## config.mk

```make
export PLATFORM = asap7
export DESIGN_NAME = rv_hazard_ctrl
export DESIGN_NICKNAME = d
export VERILOG_FILES = /design/src/rtl/rv_hazard_ctrl.sv
export SDC_FILE = /design/constraint.sdc
export NUM_CORES = 1
export LEC_CHECK = 0
export BUFFER_PORTS_ARGS = -buffer_cell BUFx2_ASAP7_75t_R
export CAP_MARGIN = 30
export CORE_UTILIZATION = 55
export CORNER = TC
export DETAILED_ROUTE_END_ITERATION = 7
export PLACE_DENSITY_LB_ADDON = 0.25
export SYNTH_ARGS = -nofsm -noshare
export SYNTH_HDL_FRONTEND = slang
export SYNTH_SLANG_ARGS = --single-unit
```

## constraint.sdc

```tcl
# times in ps, capacitances in fF
create_clock -name clk -period 395 [get_ports clk]
set_input_delay 79 -clock clk [delete_from_list [all_inputs] [get_ports clk]]
set_output_delay 79 -clock clk [all_outputs]
set_load 5 [all_outputs]
```

## src/rtl/rv_hazard_ctrl.sv

```systemverilog
// ---------------------------------------------------------------------------
// rv_hazard_ctrl
// Hazard controller for the 5-stage RV32I pipeline. Keeps a shadow copy of
// the register usage of the instructions in EX, MEM and WB. From that copy
// and the ID-stage inputs it derives the EX operand forward selects and the
// stall/flush controls.
//
// Ports
//   clk, rst              : clock, synchronous active-high reset
//   rs1D/rs2D/rdD         : register indices of the ID instruction
//   uses_rs1D/uses_rs2D   : ID instruction reads rs1 / rs2
//   reg_writeD/mem_readD  : ID instruction writes rd / is a load
//   validD                : ID holds a real instruction
//   branch_takenE         : EX resolved a taken branch/jump
//   dmem_busy             : data memory not ready, whole pipe holds
//   stallF..stallW        : hold PC and the pipeline registers
//   flushD/flushE         : insert a bubble into IF/ID and ID/EX
//   forward_rs1E/rs2E     : 2'b11 MEM result, 2'b10 WB data, 2'b00 normal
//   hz_state              : previous cycle's winning condition (debug only)
//   stall_cnt             : free-running count of cycles with stallF=1
//
// Priority of events: rst > dmem_busy > branch_takenE > load-use > normal.
// Handshake note: there is no valid/ready pair here. A stall means the
// upstream stage holds its outputs, and a flush means the downstream register
// loads a bubble. Both take effect on the next rising edge.
// ---------------------------------------------------------------------------
module rv_hazard_ctrl #(
    parameter int REG_ADDR_W = 5,
    parameter int CNT_W      = 32
) (
    input  logic                  clk,
    input  logic                  rst,
    input  logic [REG_ADDR_W-1:0] rs1D,
    input  logic [REG_ADDR_W-1:0] rs2D,
    input  logic [REG_ADDR_W-1:0] rdD,
    input  logic                  uses_rs1D,
    input  logic                  uses_rs2D,
    input  logic                  reg_writeD,
    input  logic                  mem_readD,
    input  logic                  validD,
    input  logic                  branch_takenE,
    input  logic                  dmem_busy,
    output logic                  stallF,
    output logic                  stallD,
    output logic                  stallE,
    output logic                  stallM,
    output logic                  stallW,
    output logic                  flushD,
    output logic                  flushE,
    output logic [1:0]            forward_rs1E,
    output logic [1:0]            forward_rs2E,
    output logic [1:0]            hz_state,
    output logic [CNT_W-1:0]      stall_cnt
);

    localparam logic [1:0] ST_RUN      = 2'd0;
    localparam logic [1:0] ST_LU_STALL = 2'd1;
    localparam logic [1:0] ST_MEM_WAIT = 2'd2;
    localparam logic [1:0] ST_SQUASH   = 2'd3;

    localparam logic [REG_ADDR_W-1:0] X0 = '0;

    // EX shadow stage
    logic                  r_validE, r_uses_rs1E, r_uses_rs2E, r_reg_writeE, r_mem_readE;
    logic [REG_ADDR_W-1:0] r_rs1E, r_rs2E, r_rdE;
    // MEM and WB shadow stages
    logic                  r_validM, r_reg_writeM, r_validW, r_reg_writeW;
    logic [REG_ADDR_W-1:0] r_rdM, r_rdW;

    logic [1:0]            r_hz_state;
    logic [CNT_W-1:0]      r_stall_cnt;

    logic w_lu, w_mem_wait, w_squash, w_lu_stall;
    logic w_m_hit1, w_w_hit1, w_m_hit2, w_w_hit2;
    logic w_m_wr, w_w_wr;

    // A producer can only forward if it is real, writes a register, and that
    // register is not x0.
    assign w_m_wr = r_validM & r_reg_writeM & (r_rdM != X0);
    assign w_w_wr = r_validW & r_reg_writeW & (r_rdW != X0);

    assign w_m_hit1 = w_m_wr & (r_rdM == r_rs1E) & r_uses_rs1E;
    assign w_w_hit1 = w_w_wr & (r_rdW == r_rs1E) & r_uses_rs1E;
    assign w_m_hit2 = w_m_wr & (r_rdM == r_rs2E) & r_uses_rs2E;
    assign w_w_hit2 = w_w_wr & (r_rdW == r_rs2E) & r_uses_rs2E;

    assign w_lu = r_validE & r_mem_readE & r_reg_writeE & (r_rdE != X0) & validD &
                  ((uses_rs1D & (rs1D == r_rdE)) | (uses_rs2D & (rs2D == r_rdE)));

    // Mutually exclusive winners of the priority chain. A taken branch
    // discards the ID instruction, so it also removes any load-use hazard.
    assign w_mem_wait = ~rst & dmem_busy;
    assign w_squash   = ~rst & ~dmem_busy & branch_takenE;
    assign w_lu_stall = ~rst & ~dmem_busy & ~branch_takenE & w_lu;

    assign stallF = w_mem_wait | w_lu_stall;
    assign stallD = w_mem_wait | w_lu_stall;
    assign stallE = w_mem_wait;
    assign stallM = w_mem_wait;
    assign stallW = w_mem_wait;
    assign flushD = w_squash;
    assign flushE = w_squash | w_lu_stall;

    // The MEM result is the younger one, so it takes precedence over WB.
    // While dmem_busy is high the shadow regs are frozen, which keeps these
    // selects stable without any extra holding logic.
    always_comb begin
        forward_rs1E = 2'b00;
        forward_rs2E = 2'b00;
        if (!rst) begin
            if (w_m_hit1)      forward_rs1E = 2'b11;
            else if (w_w_hit1) forward_rs1E = 2'b10;
            if (w_m_hit2)      forward_rs2E = 2'b11;
            else if (w_w_hit2) forward_rs2E = 2'b10;
        end
    end

    always_ff @(posedge clk) begin
        if (rst) begin
            r_validE     <= 1'b0;
            r_rs1E       <= '0;
            r_rs2E       <= '0;
            r_rdE        <= '0;
            r_uses_rs1E  <= 1'b0;
            r_uses_rs2E  <= 1'b0;
            r_reg_writeE <= 1'b0;
            r_mem_readE  <= 1'b0;
            r_validM     <= 1'b0;
            r_rdM        <= '0;
            r_reg_writeM <= 1'b0;
            r_validW     <= 1'b0;
            r_rdW        <= '0;
            r_reg_writeW <= 1'b0;
            r_hz_state   <= ST_RUN;
            r_stall_cnt  <= '0;
        end else begin
            if (stallF)
                r_stall_cnt <= r_stall_cnt + {{(CNT_W-1){1'b0}}, 1'b1};

            if (w_mem_wait)      r_hz_state <= ST_MEM_WAIT;
            else if (w_squash)   r_hz_state <= ST_SQUASH;
            else if (w_lu_stall) r_hz_state <= ST_LU_STALL;
            else                 r_hz_state <= ST_RUN;

            if (!dmem_busy) begin
                r_validW     <= r_validM;
                r_rdW        <= r_rdM;
                r_reg_writeW <= r_reg_writeM;
                r_validM     <= r_validE;
                r_rdM        <= r_rdE;
                r_reg_writeM <= r_reg_writeE;
                // A flushed EX keeps the ID fields but is marked as a bubble.
                r_validE     <= validD & ~flushE;
                r_rs1E       <= rs1D;
                r_rs2E       <= rs2D;
                r_rdE        <= rdD;
                r_uses_rs1E  <= uses_rs1D;
                r_uses_rs2E  <= uses_rs2D;
                r_reg_writeE <= reg_writeD;
                r_mem_readE  <= mem_readD;
            end
        end
    end

    assign hz_state  = r_hz_state;
    assign stall_cnt = r_stall_cnt;

endmodule
```

==> flow_summary.ini <==
[place]
place_congestion = 0.538
place_hpwl_um = 752
port_buffers = 68
place_inst = 538
place_ws_ps = 29.4

[global_routing]
grt_busiest_layer = M3
use_m3_pct = 19.6
gr-total-overflow = 0
grt.m2_usage_pct = 19.4
grt_pass1_wl_um = 1680
grt_use_m4_pct = 2.70
grt_pass1_vias = 3738
track_usage_pct = 9.33
grt_max_degree = 59

[timing]
timing.slew.headroom_pct = 41.4
fin_crit_ps = 398
setup_violations = 1
rsz0062_at_grt = true
skew_ps = 5.87
finalSetupTns_ps = -2.89
finalMaxSlewViolations = 0
setup_ws_ps = -2.89
final_hold_viol_count = 0
timing.fmax_mhz = 2510
fin_crit_sh_pct = 101
tightest_slew_ps = 188

[yosys]
synth_largest_area_cell = DFFHQNx1
synth_top_area_share_pct = 37.1
synth_cells = 414
synth_flop_cell = DFFHQNx1
syn-cell-area_um2 = 53.5
synthTopCellsByArea = DFFHQNx1 (37%), XOR2x2 (8.7%), OA211x2 (7.4%), NAND2x1 (6.7%), INVx1 (4.0%)
ys_seq_area_share_pct = 37.1
syn_nets = 438
synth_cell_types = 29
avgSynthCellArea_um2 = 0.129
ys_ff_latch = 68
synthArstFlopShare_pct = 0
ys_warn_count = 1

[die]
design.core.area_um2 = 95.5
rows = 36
die_w_um = 11.9
die_area_um2 = 141
initial_utilization_pct = 56.0
num_io_pins = 69
die_h_um = 11.9

[routing]
wire_per_inst_um = 1.83
drc = 0
routed_wl_um = 1030
drt_iter0_drc = 114
ant_nets = 0
num_vias = 3953
dr.pass1.iters = 4
post_drt_via_cell_ratio = 6.98

[clock_tree]
path_clk_slew_ps = 35
numCtsBuffers = 9
hold_buffers = 0
cts_tree = done
cts_max_level = 3
ctsRootBufferMaster = BUFx2
clock_path_buffers = 2
cts_sinks = 68
clk_latency_ps = 64

[critical_path]
regToRegSetupSlack_ps = 31
crit_path_max_fanout = 5
start_kind = flip-flop
critPathKind = flip-flop to output pin
endpoint_kind = output pin
r2r_end = stall_cnt[16]
arrival_ps = 319
r2r_start = r_rdE[3]
cp.required_ps = 316
worst-r2r-cell-count = 8

[power]
power_leakage_nw = 56.1
peakVddDrop_mv = 2.22
p_per_area_nw_per_um2 = 7030

[cells_and_area]
nets = 513
drive_gt1_share_pct = 41.5
final_cell_mix = BUFx2 (71), DFFHQNx1 (66), INVx1 (49), NAND2x1 (41), OA211x2 (34)
final_common_cell = BUFx2
diodes = 0
final_cells = 566
areaGrowthSynthToFinish_pct = 17.3

[hold_path]
hold_path_end = hz_state[1]
min_from = branch_takenE
min_path_type = input port to flip-flop
whs_path_depth = 2

[job]
drv_cap = 0

[status]
outcome = finished, violations left
violations = negative setup slack
[state kept, by name, summed over array words and instances (netlist names)]
signal        flops
r_validE          1
r_validM          1
r_uses_rs1E       1
r_rs1E            5
r_rdM             5
r_reg_writeW      1
r_rdW             5
r_validW          1
r_rdE             5
r_rs2E            5
r_uses_rs2E       1
stall_cnt        32
r_reg_writeE      1
hz_state          2
r_mem_readE       1
r_reg_writeM      1
[cell families after synthesis]
| logic type | count (synthesis) | share of synthesized area, % |
|---|---|---|
| DFF | 68 | 37.1 |
| AOI/OAI and AO/OA | 94 | 20.0 |
| xor gates and xnor gates | 31 | 9.30 |
| and+or+nand+nor | 144 | 25.5 |
| buffers and inverters | 77 | 8.10 |
[layout make-up]
cell class                 instances  area [um2]
tap                               72        2.10
clock inverter                     1      0.0729
inverter                          51        2.41
multi-input combinational        269        29.3
timing repair buffer              90        7.16
clock buffer                      15        1.81
fill                             500        32.8
sequential                        68        19.9
[how the worst max path moves through the flow]
stage                    from             to  slack [ps]  depth (start not counted)
floorplan           dmem_busy         stallF           4                          8
global placement      rs2D[3]         stallF          31                          7
detailed placement    rs2D[3]  stall_cnt[26]          29                          9
CTS                  r_rdE[3]         flushE         -10                          6
global route         r_rdE[3]         flushE         -12                          6
finish               r_rdE[3]         flushE          -3                          6
[cells in the mapped netlist (all sizes together) (4+ instances only)]
library cell	number
AND5	7
OR2	4
OA211	34
OAI21	14
AOI21	13
XOR2	29
NOR2	18
NAND2	41
AO21	8
OR3	24
OR4	20
AND3	9
AND4	5
DFFHQN	68
INV	51
AND2	4
OR5	10
OA21	20
BUF	26
[worst max-delay path, stage by stage, from the launching register on]
cell and delay (ps):
DFFHQNx2 78, XOR2x2 40, AND4x1 33, AO32x1 34, BUFx3 22, AO21x1 20, BUFx3 24
[timing repair]
item	in CTS	in global routing
setup buffers	8	4
endpoints found under the setup margin	5	7
resized for setup	10	4
pin swaps	5	14
[layer usage]
metal / up-vias / wire, um
M6: 0 / 0
M1: 1588 / -
M5: 0 / 45
M3: 217 / 528
M2: 2101 / 373
M4: 47 / 86
M7: - / 0
[through the flow]
stage / hold WS [ps] / utilization, % / area (um2) / total power [mW]
CTS: 36.6 / 65.2 / 62.3 / 0.441
global route: 33.6 / 65.7 / 62.7 / 0.452
finish: 38.4 / 65.7 / 62.7 / 0.441
floorplan: 52.8 / - / 53.5 / 0.278
global placement: 56.3 / 62.3 / 59.5 / 0.289
detailed placement: 56.0 / 62.3 / 59.5 / 0.290
[where the power goes]
part / switching, mW / internal (mW) / leakage [nW]
Clock: 0.0744 / 0.0815 / 2.36
Sequential: 0.00904 / 0.210 / 15.3
Combinational: 0.0296 / 0.0366 / 38.5
Total: 0.113 / 0.328 / 56.1
No activity file was read; power rests on OpenSTA's default activity.
